==> src/rtl/trap_ctrl.sv <==
// Machine-mode trap controller: exception/interrupt arbitration, trap CSRs, flush/redirect, mret.
// Define TRAP_VECTORED_EN to enable vectored interrupt dispatch via mtvec[1:0]=01.
module trap_ctrl #(
   parameter int unsigned XLEN     = 32,
   parameter int unsigned NUM_EXC  = 16,
   parameter int unsigned NUM_IRQ  = 16,
   parameter int unsigned IRQ_SYNC = 1
) (
   input  logic               clk,
   input  logic               rst,
   input  logic [NUM_EXC-1:0] exc_flags,
   input  logic               exc_valid,
   input  logic [XLEN-1:0]    exc_pc,
   input  logic [XLEN-1:0]    exc_tval,
   input  logic [NUM_IRQ-1:0] irq,
   input  logic [XLEN-1:0]    irq_pc,
   input  logic               mret,
   input  logic               csr_we,
   input  logic [11:0]        csr_addr,
   input  logic [XLEN-1:0]    csr_wdata,
   output logic [XLEN-1:0]    csr_rdata,
   output logic               flush_req,
   input  logic               flush_ack,
   output logic               redirect,
   output logic [XLEN-1:0]    redirect_pc,
   output logic               busy
);

   localparam int unsigned EXC_W = (NUM_EXC > 1) ? $clog2(NUM_EXC) : 1;
   localparam int unsigned IRQ_W = (NUM_IRQ > 1) ? $clog2(NUM_IRQ) : 1;

   localparam logic [11:0] AddrMstatus = 12'h300;
   localparam logic [11:0] AddrMie     = 12'h304;
   localparam logic [11:0] AddrMtvec   = 12'h305;
   localparam logic [11:0] AddrMepc    = 12'h341;
   localparam logic [11:0] AddrMcause  = 12'h342;
   localparam logic [11:0] AddrMtval   = 12'h343;
   localparam logic [11:0] AddrMip     = 12'h344;

   typedef enum logic [1:0] {StIdle, StFlush, StRedirect, StRet} state_t;

   state_t state_q, state_d;

   logic               mstatus_mie_q, mstatus_mie_d;
   logic               mstatus_mpie_q, mstatus_mpie_d;
   logic [NUM_IRQ-1:0] mie_q, mie_d;
   logic [XLEN-1:0]    mtvec_q, mtvec_d;
   logic [XLEN-1:0]    mepc_q, mepc_d;
   logic [XLEN-1:0]    mcause_q, mcause_d;
   logic [XLEN-1:0]    mtval_q, mtval_d;

   logic [NUM_IRQ-1:0] irq_s;
   logic [NUM_IRQ-1:0] pending;
   logic [EXC_W-1:0]   exc_code;
   logic [IRQ_W-1:0]   irq_code;
   logic               exc_present;
   logic               exc_take;
   logic               irq_take;
   logic               mret_take;
   logic [XLEN-1:0]    mepc_rd;
   logic [XLEN-1:0]    trap_target;

   generate
      if (IRQ_SYNC != 0) begin : g_sync
         logic [NUM_IRQ-1:0] sync1_q, sync2_q;
         always_ff @(posedge clk) begin
            if (rst) begin
               sync1_q <= '0;
               sync2_q <= '0;
            end else begin
               sync1_q <= irq;
               sync2_q <= sync1_q;
            end
         end
         assign irq_s = sync2_q;
      end else begin : g_nosync
         assign irq_s = irq;
      end
   endgenerate

   assign pending = irq_s & mie_q & {NUM_IRQ{mstatus_mie_q}};

   // Downward scan leaves the lowest set index as the winner.
   always_comb begin
      exc_code = '0;
      for (int k = int'(NUM_EXC) - 1; k >= 0; k--) begin
         if (exc_flags[EXC_W'(k)]) exc_code = EXC_W'(k);
      end
   end

   always_comb begin
      irq_code = '0;
      for (int k = int'(NUM_IRQ) - 1; k >= 0; k--) begin
         if (pending[IRQ_W'(k)]) irq_code = IRQ_W'(k);
      end
   end

   assign exc_present = exc_valid && (|exc_flags);
   assign exc_take    = (state_q == StIdle) && exc_present;
   assign irq_take    = (state_q == StIdle) && !exc_present && (|pending);
   assign mret_take   = (state_q == StIdle) && mret && !exc_present && !(|pending);

   assign mepc_rd = {mepc_q[XLEN-1:2], 2'b00};

   always_comb begin
      trap_target = {mtvec_q[XLEN-1:2], 2'b00};
`ifdef TRAP_VECTORED_EN
      if ((mtvec_q[1:0] == 2'b01) && mcause_q[XLEN-1]) begin
         trap_target = {mtvec_q[XLEN-1:2], 2'b00} + (XLEN'(mcause_q[IRQ_W-1:0]) << 2);
      end
`endif
   end

   // FSM next state and outputs.
   always_comb begin
      state_d     = state_q;
      flush_req   = 1'b0;
      redirect    = 1'b0;
      redirect_pc = '0;
      unique case (state_q)
         StIdle: begin
            if (exc_take || irq_take) state_d = StFlush;
            else if (mret_take)       state_d = StRet;
         end
         StFlush: begin
            flush_req = 1'b1;
            if (flush_ack) state_d = StRedirect;
         end
         StRedirect: begin
            redirect    = 1'b1;
            redirect_pc = trap_target;
            state_d     = StIdle;
         end
         StRet: begin
            redirect    = 1'b1;
            redirect_pc = mepc_rd;
            state_d     = StIdle;
         end
         default: state_d = StIdle;
      endcase
   end

   assign busy = (state_q != StIdle);

   // CSR writes first; trap and mret updates then override the fields they own.
   always_comb begin
      mstatus_mie_d  = mstatus_mie_q;
      mstatus_mpie_d = mstatus_mpie_q;
      mie_d          = mie_q;
      mtvec_d        = mtvec_q;
      mepc_d         = mepc_q;
      mcause_d       = mcause_q;
      mtval_d        = mtval_q;

      if (csr_we) begin
         unique case (csr_addr)
            AddrMstatus: begin
               mstatus_mie_d  = csr_wdata[3];
               mstatus_mpie_d = csr_wdata[7];
            end
            AddrMie: mie_d = csr_wdata[NUM_IRQ-1:0];
            AddrMtvec: begin
`ifdef TRAP_VECTORED_EN
               mtvec_d = {csr_wdata[XLEN-1:2], (csr_wdata[1:0] == 2'b01) ? 2'b01 : 2'b00};
`else
               mtvec_d = {csr_wdata[XLEN-1:2], 2'b00};
`endif
            end
            AddrMepc:   mepc_d   = csr_wdata;
            AddrMcause: mcause_d = csr_wdata;
            AddrMtval:  mtval_d  = csr_wdata;
            default: ;
         endcase
      end

      if (exc_take) begin
         mcause_d       = XLEN'(exc_code);
         mepc_d         = exc_pc;
         mtval_d        = exc_tval;
         mstatus_mpie_d = mstatus_mie_q;
         mstatus_mie_d  = 1'b0;
      end else if (irq_take) begin
         mcause_d       = {1'b1, (XLEN-1)'(irq_code)};
         mepc_d         = irq_pc;
         mtval_d        = '0;
         mstatus_mpie_d = mstatus_mie_q;
         mstatus_mie_d  = 1'b0;
      end else if (mret_take) begin
         mstatus_mie_d  = mstatus_mpie_q;
         mstatus_mpie_d = 1'b1;
      end
   end

   always_ff @(posedge clk) begin
      if (rst) begin
         state_q        <= StIdle;
         mstatus_mie_q  <= 1'b0;
         mstatus_mpie_q <= 1'b0;
         mie_q          <= '0;
         mtvec_q        <= '0;
         mepc_q         <= '0;
         mcause_q       <= '0;
         mtval_q        <= '0;
      end else begin
         state_q        <= state_d;
         mstatus_mie_q  <= mstatus_mie_d;
         mstatus_mpie_q <= mstatus_mpie_d;
         mie_q          <= mie_d;
         mtvec_q        <= mtvec_d;
         mepc_q         <= mepc_d;
         mcause_q       <= mcause_d;
         mtval_q        <= mtval_d;
      end
   end

   always_comb begin
      csr_rdata = '0;
      unique case (csr_addr)
         AddrMstatus: csr_rdata = XLEN'({mstatus_mpie_q, 3'b000, mstatus_mie_q, 3'b000});
         AddrMie:     csr_rdata = XLEN'(mie_q);
         AddrMip:     csr_rdata = XLEN'(irq_s);
         AddrMtvec:   csr_rdata = mtvec_q;
         AddrMepc:    csr_rdata = mepc_rd;
         AddrMcause:  csr_rdata = mcause_q;
         AddrMtval:   csr_rdata = mtval_q;
         default:     csr_rdata = '0;
      endcase
   end

endmodule

==> config.mk <==
export PLATFORM = asap7
export DESIGN_NAME = trap_ctrl
export DESIGN_NICKNAME = d
export VERILOG_FILES = /design/src/rtl/trap_ctrl.sv
export SDC_FILE = /design/constraint.sdc
export NUM_CORES = 1
export LEC_CHECK = 0
export ABC_AREA = 1
export BUFFER_PORTS_ARGS = -buffer_cell BUFx2_ASAP7_75t_R
export CORE_AREA = 1.5 1.5 25.9 26.1
export CORNER = BC
export DETAILED_ROUTE_END_ITERATION = 7
export DIE_AREA = 0 0 27.4 27.6
export MAX_ROUTING_LAYER = M5
export PLACE_DENSITY = 0.47
export SLEW_MARGIN = 20
export SYNTH_ARGS = -nofsm -noshare
export SYNTH_HDL_FRONTEND = slang
export SYNTH_SLANG_ARGS = --single-unit
==> constraint.sdc <==
# times in ps, capacitances in fF
create_clock -name clk -period 740 [get_ports clk]
set_clock_uncertainty 5 [all_clocks]
set_input_delay 37 -clock clk [delete_from_list [all_inputs] [get_ports clk]]
set_output_delay 37 -clock clk [all_outputs]
set_load 5 [all_outputs]
==> results.txt, run 1 <==
Vias per cell: 6.81
Routed WL per cell: 2.63 um
Status: complete, no violations
Crit Path Max Fanout: 35
Max Clock Freq: 2.20 GHz
Worst vdd ir: 1830 uV
Commonest non-fill, non-tap cell in the layout: BUFx2
Die width: 27.4 um
Boundary Pins: 245
Worst Setup End Kind: flop
Reg clk slew, reported paths: 12 ps
Setup violators final: 0
Arrival @ worst endpoint: 502 ps
Area growth, synth to finish: 27.0%
Detailed Place HPWL: 3560 um
Antenna fix cells: 0
Relative slew slack: 23.3%
Netlist cell types: 34
Setup TNS: 0 ps
Vias: 13.1k
CP Launch Type: flop
Leak pwr: 0.120 uW
Most frequent cells in the layout: BUFx2 (487), INVx1 (183), DFFHQNx1 (176), OAI21x1 (152), NAND2x1 (130)
Layout fillers: 2,932
Largest family of logic cells by synthesized area: compound AO/OA/AOI/OAI gates
Syn avg cell area: 0.122 sq um
Fraction of final layout cells sized beyond drive strength 1: 38.5%
DRC Markers: 0
Syn Inst Count: 1,301
GRT M4 Usage: 2.45%
Post-CTS Resized: 0
Critical Path RT: 787 ps
Adder-cell share of the synthesized area: 0%
Max_cap viols: 0
Top post-synthesis cells by area: DFFHQNx1 (32%), OAI21x1 (11%), AOI21x1 (9.2%)
Final Hold Fails: 0
Synth warn: 1
M2 Track Usage GR: 18.8%
Simple-Gate Fraction of Synth Area: 23.0%
CORE AREA: 592 sq um
Setup WS post-layout: 285 ps
Final RePlAce weighted congestion: 0.578
H-tree levels: 4
GR peak layer: M2
Tmin final: 455 ps
Gr usage total: 10.4%
Area of the die: 756 sq um
Row Count: 90
Min Hold Slack: 6.96 ps
PortBufs: 238
Worst-Skew Late Latency: 62 ps
Nets: 1,909
Slew Viols, Final: 0
Clock sinks: 176
Register area share after synthesis: 32.5%
DR pass1 iterations: 4
Compound-Gate Fraction of Synth Area: 34.8%
Initial DRC Count: 128
First-pass GRT wire length: 7400 um
Kind of critical path: flop to flop
Root Driver: BUFx8
Vias in the first global route: 12.5k
Synth area leader: DFFHQNx1
Synthesized area: 158 sq um
Worst slack at placement: 320 ps
Setup repair after global routing missed its margin: false
CTS tree: built
Total grt overflow: 0
Clock Tree Buf Depth: 2
Post-route ant nets: 0
CTS Buf Count: 17
Seq cells post-synth: 176
Chip height: 27.6 um
PwrDens: 5190 mW/mm^2
Initial Util: 26.7%
Final period util: 61.5%
Synth top area share: 32.5%
Min-Delay Path Class: input pin to flop
Global routing usage on M3: 15.9%
Worst-Margin Slew: 245 ps
Total wire length: 5060 um
Xor and xnor area share after synthesis: 0%
Largest net degree at the start of global routing: 59
## registers in the layout, indices dropped and copies added, names as in the netlist
signal / count
g_sync.sync1_q: 16
g_sync.sync2_q: 16
mcause_q: 32
mepc_q: 30
mie_q: 16
mstatus_mie_q: 1
mstatus_mpie_q: 1
mtval_q: 32
mtvec_q: 30
state_q: 2
## worst max-delay path: stages, from the launching register on
cell and delay [ps]:
DFFHQNx1 51, INVx2 33, OAI21x1 21, NAND2x1 19
NOR2x1 13, NAND2x1 13, OAI21x1 67, NAND2x2 94
BUFx6f 37, OAI21x1 17, AOI21x1 12, BUFx2 17
## routing by layer
layer / up-vias / wire (um)
M1: 5146 / -
M2: 7258 / 2200
M4: 140 / 325
M3: 551 / 2370
M5: 0 / 165
M6: 0 / 0
M7: - / 0
## metrics by stage
stage | std cells | area, sq um | util [%] | power, uW
after detailed placement | 1646 | 175 | 29.6 | 605
after CTS | 1924 | 201 | 33.9 | 1050
after global routing | 1924 | 201 | 33.9 | 1070
final | 1924 | 201 | 33.9 | 1040
after global placement | 1644 | 175 | 29.6 | 604
after floorplan | 1302 | 158 | - | 558
## cell families after synthesis
family,after synthesis
AO/OA/AOI/OAI,443
AND/OR/NAND/NOR,406
buffers and inverters,275
flip-flops,176
other,1
## synth_stat cells (all sizes together)
library cell,n
INV,186
DFFHQN,176
OAI21,152
NAND2,134
NOR2,126
AOI21,125
BUF,89
AND2,56
OR2,38
AND3,36
AO22,30
AOI211,27
AOI22,27
OAI22,24
OA211,17
AO21,16
OA21,10
OA22,10
OR4,9
NAND3,5
AO32,3
AOI221,2
AND4,1
NOR3,1
TIELO,1
## path summary, 6_finish.rpt
kind                                 startpoint                             to  slack, ps  cells after the start
setup / recovery     mstatus_mie_q$_SDFFE_PP0P_        mepc_q[14]$_SDFFE_PP0P_        285                     11
hold / removal                       irq_pc[24]        mepc_q[24]$_SDFFE_PP0P_          7                      5
setup reg to reg     mstatus_mie_q$_SDFFE_PP0P_        mepc_q[14]$_SDFFE_PP0P_        285                     11
hold reg to reg   g_sync.sync1_q[12]$_SDFF_PP0_  g_sync.sync2_q[12]$_SDFF_PP0_         25                      1
## where the power goes
| group | internal [uW] | leakage, uW | total (uW) | switching (uW) |
|---|---|---|---|---|
| logic | 98.0 | 0.0848 | 234 | 136 |
| clock network | 245 | 0.00680 | 412 | 167 |
| registers | 387 | 0.0287 | 397 | 10.7 |
## what timing repair did
item,4_1_cts,5_1_grt
hold buffers,246,0
setup buffers,0,0
hold endpoints to repair,142,0
setup endpoints to repair,0,0
## final cells by class
class                   instances  area [sq um]  area share, %
repair buffers                499          37.0           18.4
multi-input cells             849          91.5           45.6
well taps                     180          5.25           2.61
flip-flops and latches        176          51.3           25.6
inverters                     186          8.21           4.09
clock buffers                  23          6.20           3.09
tie cells                       2        0.0875         0.0436
clock inverters                 9          1.28          0.639
(Power assumes the default switching activity.)
==> run 2, diff against run 1 <==
==> config.mk (replaced) <==
export PLATFORM = asap7
export DESIGN_NAME = trap_ctrl
export DESIGN_NICKNAME = d
export VERILOG_FILES = /design/src/rtl/trap_ctrl.sv
export SDC_FILE = /design/constraint.sdc
export NUM_CORES = 1
export LEC_CHECK = 0
export ABC_AREA = 0
export BUFFER_PORTS_ARGS = -buffer_cell BUFx2_ASAP7_75t_R
export CORE_AREA = 1.5 1.5 24 24.2
export CORNER = BC
export DETAILED_ROUTE_END_ITERATION = 7
export DIE_AREA = 0 0 25.5 25.7
export MAX_ROUTING_LAYER = M5
export PLACE_DENSITY = 0.48
export SLEW_MARGIN = 20
export SYNTH_ARGS = -nofsm -noshare
export SYNTH_HDL_FRONTEND = slang
export SYNTH_SLANG_ARGS = --single-unit
==> constraint.sdc (replaced) <==
# times in ps, capacitances in fF
create_clock -name clk -period 435 [get_ports clk]
set_clock_uncertainty 5 [all_clocks]
set_input_delay 21.75 -clock clk [delete_from_list [all_inputs] [get_ports clk]]
set_output_delay 21.75 -clock clk [all_outputs]
set_load 5 [all_outputs]
==> results.txt, run 2 <==
Worst R2R Start: mie_q[15]$_SDFFE_PP0P_
Synthesized area: 135 sq um
Crit Path Max Fanout: 23
Syn Inst Count: 1,009
Sw Pwr: 481 uW
Netlist cell types: 34
Max_cap viols: 0
Worst Setup End Kind: flop
Nets: 1,681
Combinational share of power: 19.5%
First-pass GRT wire length: 6990 um
Post-route cell area: 182 sq um
Syn avg cell area: 0.134 sq um
Max Clock Freq: 3.24 GHz
Area of the die: 655 sq um
Most frequent cell after synthesis: DFFHQNx1
Setup TNS: 0 ps
Leak pwr: 0.113 uW
Fraction of final layout cells sized beyond drive strength 1: 55.8%
Commonest non-fill, non-tap cell in the layout: BUFx2
DP Cell Count: 1,326
Antenna fix cells: 0
Synth top area share: 38.0%
Row Count: 83
Final Hold Fails: 0
Ys async rst share: 0%
Register area share after synthesis: 38.0%
Kind of critical path: flop to flop
Synth Flop Type: DFFHQNx1
Root Driver: BUFx8
Crit path from: mie_q[15]$_SDFFE_PP0P_
Net Sw Frac: 27.9%
CP Launch Type: flop
Initial DRC Count: 292
Clock Tree Buf Depth: 2
Boundary Pins: 245
Clock share of power: 40.5%
Setup repair after global routing missed its margin: false
Post-route ant nets: 0
Tmin final: 309 ps
Placed cell area: 151 sq um
Worst-Skew Late Latency: 62 ps
Area growth, synth to finish: 34.7%
Most frequent cells in the layout: BUFx2 (563), DFFHQNx1 (175), OA211x2 (148), NAND2x1 (144), OR3x1 (76)
Vias: 12.7k
Min-Delay Path Class: input pin to flop
PwrDens: 9480 mW/mm^2
Slew Viols, Final: 0
Worst vdd ir: 2840 uV
Vias per cell: 7.55
DR pass1 iterations: 4
Total wire length: 4950 um
Arrival @ worst endpoint: 356 ps
Register share of total power: 39.9%
H-tree levels: 4
CORE AREA: 503 sq um
Top post-synthesis cells by area: DFFHQNx1 (38%), OA211x2 (13%), NAND2x1 (9.3%)
Synth cell count leaders: DFFHQNx1 (176), OA211x2 (148), NAND2x1 (144), BUFx2 (90), OR3x1 (76)
Largest regs: mcause_q x32, mtval_q x32
Chip height: 25.7 um
Relative slew slack: 39.7%
Die width: 25.5 um
PortBufs: 238
Status: complete, no violations
Synth warn: 1
CTS tree: built
Final RePlAce weighted congestion: 0.578
Pint: 1240 uW
Final period util: 71.0%
Detailed Place HPWL: 3120 um
Synth area leader: DFFHQNx1
Routed WL per cell: 2.94 um
Largest net degree at the start of global routing: 94
Postcts setup bufs: 0
Critical Path RT: 482 ps
Gr usage total: 11.5%
Reg clk slew, reported paths: 13 ps
Seq cells post-synth: 176
Worst hold path startpoint: irq[4]
Total grt overflow: 0
Initial Util: 26.8%
Layout Cells excl Fill: 1,682
Worst-Margin Slew: 193 ps
CTS Buf Count: 17
Vias in the first global route: 11.6k
Clock sinks: 176
DRC Markers: 0
Setup violators final: 0
-- run 2: cell types whose count changed in the layout (fill, tap and decap cells not counted), sizes merged, moves of 36 or more --
cell	before	now
NOR2	126	50
INV	193	57
AOI21	125	6
AND2	56	20
OA211	17	148
OAI21	152	21
BUF	522	602
OR3	0	76
-- run 2: final timing paths --
check        slack (ps)                      endpoint  depth (start not counted)
min                   2  g_sync.sync1_q[4]$_SDFF_PP0_                          5
max reg2reg         126      mtval_q[14]$_SDFFE_PP0P_                          9
max                 126      mtval_q[14]$_SDFFE_PP0P_                          9
min reg2reg          25  g_sync.sync2_q[0]$_SDFF_PP0_                          1
-- run 2: timing repair --
item / in CTS / in global routing
resized for setup: 0 / 0
hold buffers: 273 / 51
endpoints found under the hold margin: 160 / 39
setup endpoints to repair: 0 / 0
-- run 2: cell type report --
| cell class | instances | area [sq um] |
|---|---|---|
| clock buffers | 22 | 6.08 |
| well taps | 166 | 4.84 |
| flip-flops and latches | 176 | 51.3 |
| repair buffers | 580 | 42.8 |
| inverters | 48 | 2.13 |
| multi-input cells | 678 | 73.3 |
| fillers | 2476 | 322 |
| clock inverters | 10 | 1.12 |
| tie cells | 2 | 0.0875 |
-- run 2: power groups by stage --
stage	Sequential [uW]	Clock (uW)	Combinational, uW
after CTS	688	706	324
final	688	698	336
after detailed placement	705	0	267
after global routing	689	728	353
after floorplan	700	0	197
after global placement	706	0	267
-- run 2: worst max-delay path, cell delays in order (launching register included) --
cell and delay (ps):
DFFHQNx1 52, OAI22x1 12, OR4x1 36, AOI211x1 24, OA21x2 42, BUFx3 36, AO221x1 29, BUFx2 13
AND3x1 17, BUFx2 13
-- run 2: per-layer routing --
| metal | track usage [%] | vias up | wire length [um] |
|---|---|---|---|
| M7 | - | - | 0 |
| M6 | - | 0 | 0 |
| M5 | 2.88 | 0 | 207 |
| M4 | 2.97 | 165 | 415 |
| M3 | 16.9 | 774 | 2300 |
| M2 | 20.5 | 7018 | 2020 |
| M1 | - | 4743 | - |
-- run 2: kinds of logic (layout without fill, tap and decap cells) --
| group | after synthesis | after routing | synth area share, % |
|---|---|---|---|
| AND/OR/NAND/NOR | 352 | 352 | 23.3 |
| AO/OA/AOI/OAI | 326 | 326 | 31.0 |
| flip-flops | 176 | 176 | 38.0 |
| buffers and inverters | 154 | 660 | 7.60 |
| other | 1 | 2 | 0.0324 |
-- run 2: metrics by stage --
| stage | total power, uW | hold slack (ps) | utilization (%) | setup slack, ps |
|---|---|---|---|---|
| 3_5_place_dp | 972 | 28.2 | 30.0 | 109 |
| 4_1_cts | 1720 | -10.7 | 35.4 | 128 |
| 3_3_place_gp | 973 | 28.1 | 30.0 | 111 |
| 5_1_grt | 1770 | 0.392 | 36.1 | 115 |
| 6_report | 1720 | 1.79 | 36.1 | 126 |
| 2_1_floorplan | 898 | 18.9 | - | 201 |
==> run 3, diff against run 2 <==
==> constraint.sdc (replaced) <==
# times in ps, capacitances in fF
create_clock -name clk -period 320 [get_ports clk]
set_clock_uncertainty 5 [all_clocks]
set_input_delay 16 -clock clk [delete_from_list [all_inputs] [get_ports clk]]
set_output_delay 16 -clock clk [all_outputs]
set_load 5 [all_outputs]
==> results.txt, run 3 (same netlist as run 2, synthesis figures left out) <==
Post-route ant nets: 0
Post-CTS Resized: 0
Area of the die: 655 sq um
Commonest non-fill, non-tap cell in the layout: BUFx2
Boundary Pins: 245
Total grt overflow: 0
Area growth, synth to finish: 40.7%
Initial Util: 26.8%
Arrival @ worst endpoint: 344 ps
Critical Path RT: 369 ps
Leak pwr: 0.121 uW
Cell with the most instances on the worst path: BUFx2
CP delay by family, top: compound AO/OA/AOI/OAI gates
Setup repair after global routing missed its margin: false
Detailed Place HPWL: 3280 um
Setup WS post-layout: 24.9 ps
Largest net degree at the start of global routing: 63
Status: complete, no violations
Setup TNS: 0 ps
Worst-Skew Late Latency: 63 ps
Final RePlAce weighted congestion: 0.603
DR pass1 iterations: 4
Worst vdd ir: 4440 uV
H-tree levels: 4
Postcts setup bufs: 0
Layout Cells excl Fill: 1,777
Register area: 51.3 sq um
Max_cap viols: 0
Chip height: 25.7 um
CP Launch Type: flop
Slowest stage delay, CP: 53 ps
Worst Setup End Kind: flop
Routed M2 length: 2080 um
Initial DRC Count: 310
Min-Delay Path Class: input pin to flop
Routed WL per cell: 2.80 um
First-pass GRT wire length: 6960 um
Kind of critical path: flop to flop
Most frequent cells in the layout: BUFx2 (643), DFFHQNx1 (175), OA211x2 (148), NAND2x1 (144), OR3x1 (76)
Gr usage total: 11.5%
Largest regs: mcause_q x32, mtval_q x32
Nets: 1,777
Final period util: 92.2%
Worst slack at placement: 35.5 ps
Min Hold Slack: 2.99 ps
Relative slew slack: 48.2%
Slew Viols, Final: 0
CP max-delay cell: DFFHQNx1
Final Hold Fails: 0
Routed M4 length: 366 um
Cells along the critical path: OAI22x1 > OR4x1 > AOI211x1 > OA211x2 > BUFx6f > AO221x1 > BUFx2 > AND3x1 > BUFx2
Fraction of final layout cells sized beyond drive strength 1: 58.4%
CORE AREA: 503 sq um
M3 wire len: 2300 um
Root Driver: BUFx8
Row Count: 83
Antenna fix cells: 0
Clock Tree Buf Depth: 2
Cts hold-fix bufs: 278
CTS Buf Count: 17
CTS tree: built
Placed cell area: 153 sq um
Vias in the first global route: 11.7k
DP Cell Count: 1,343
DRC Markers: 0
Max Clock Freq: 3.39 GHz
Total wire length: 4970 um
Area of the multi-input gates: 73.3 sq um
Vias per cell: 7.34
Tmin final: 295 ps
Layout fillers: 2,502
PortBufs: 238
Vias: 13.0k
Post-route cell area: 190 sq um
Crit Path Max Fanout: 21
Setup violators final: 0
PwrDens: 13,000 mW/mm^2
Reg clk slew, reported paths: 16 ps
Bufs and invs on worst path: 3
Die width: 25.5 um
Worst-Margin Slew: 166 ps
Clock sinks: 176
-- run 3: cell types whose count changed in the layout (fill, tap and decap cells not counted) --
cell	previous run	this run
BUFx2	563	643
BUFx3	13	26
BUFx6f	5	9
INVx6	0	4
BUFx24	0	3
INVx3	5	2
INVx5	4	1
BUFx12	2	1
BUFx4f	2	1
CKINVDCx6p67	1	0
-- run 3: power by group --
part	switching [uW]	internal, uW
combinational	229	257
clock	389	655
sequential	41.0	894
total	660	1810
-- run 3: layout make-up --
cell class	count	area share [%]
multi-input cells	678	38.6
repair buffers	676	26.5
flip-flops and latches	176	27.0
inverters	48	1.12
well taps	166	2.55
clock inverters	7	0.376
tie cells	2	0.0461
clock buffers	24	3.75
-- run 3: path summary, 6_finish.rpt --
check | from | slack (ps) | cells after the start | end
min reg2reg | g_sync.sync1_q[1]$_SDFF_PP0_ | 24 | 1 | g_sync.sync2_q[1]$_SDFF_PP0_
min | exc_pc[18] | 3 | 4 | mepc_q[18]$_SDFFE_PP0P_
max | mie_q[14]$_SDFFE_PP0P_ | 25 | 9 | mtval_q[15]$_SDFFE_PP0P_
max reg2reg | mie_q[14]$_SDFFE_PP0P_ | 25 | 9 | mtval_q[15]$_SDFFE_PP0P_
-- run 3: metal layers --
layer	up-vias	global-route usage, %	part of all wire, %
M7	-	-	0
M6	0	-	0
M5	0	3.21	4.4
M4	166	2.55	7.4
M3	713	16.7	46
M2	7227	20.6	42
M1	4934	-	-
-- run 3: worst register-to-register path: stages (launching register included) --
cell and delay (ps):
DFFHQNx1 53, OAI22x1 12, OR4x1 36, AOI211x1 26, OA211x2 41, BUFx6f 25, AO221x1 45, BUFx2 14
AND3x1 17, BUFx2 13
-- run 3: through the flow --
step                util, %  power [uW]
global route           37.7        2530
detailed placement     30.3        1330
finish                 37.7        2470
global placement       30.3        1330
floorplan                 -        1220
CTS                    35.9        2440
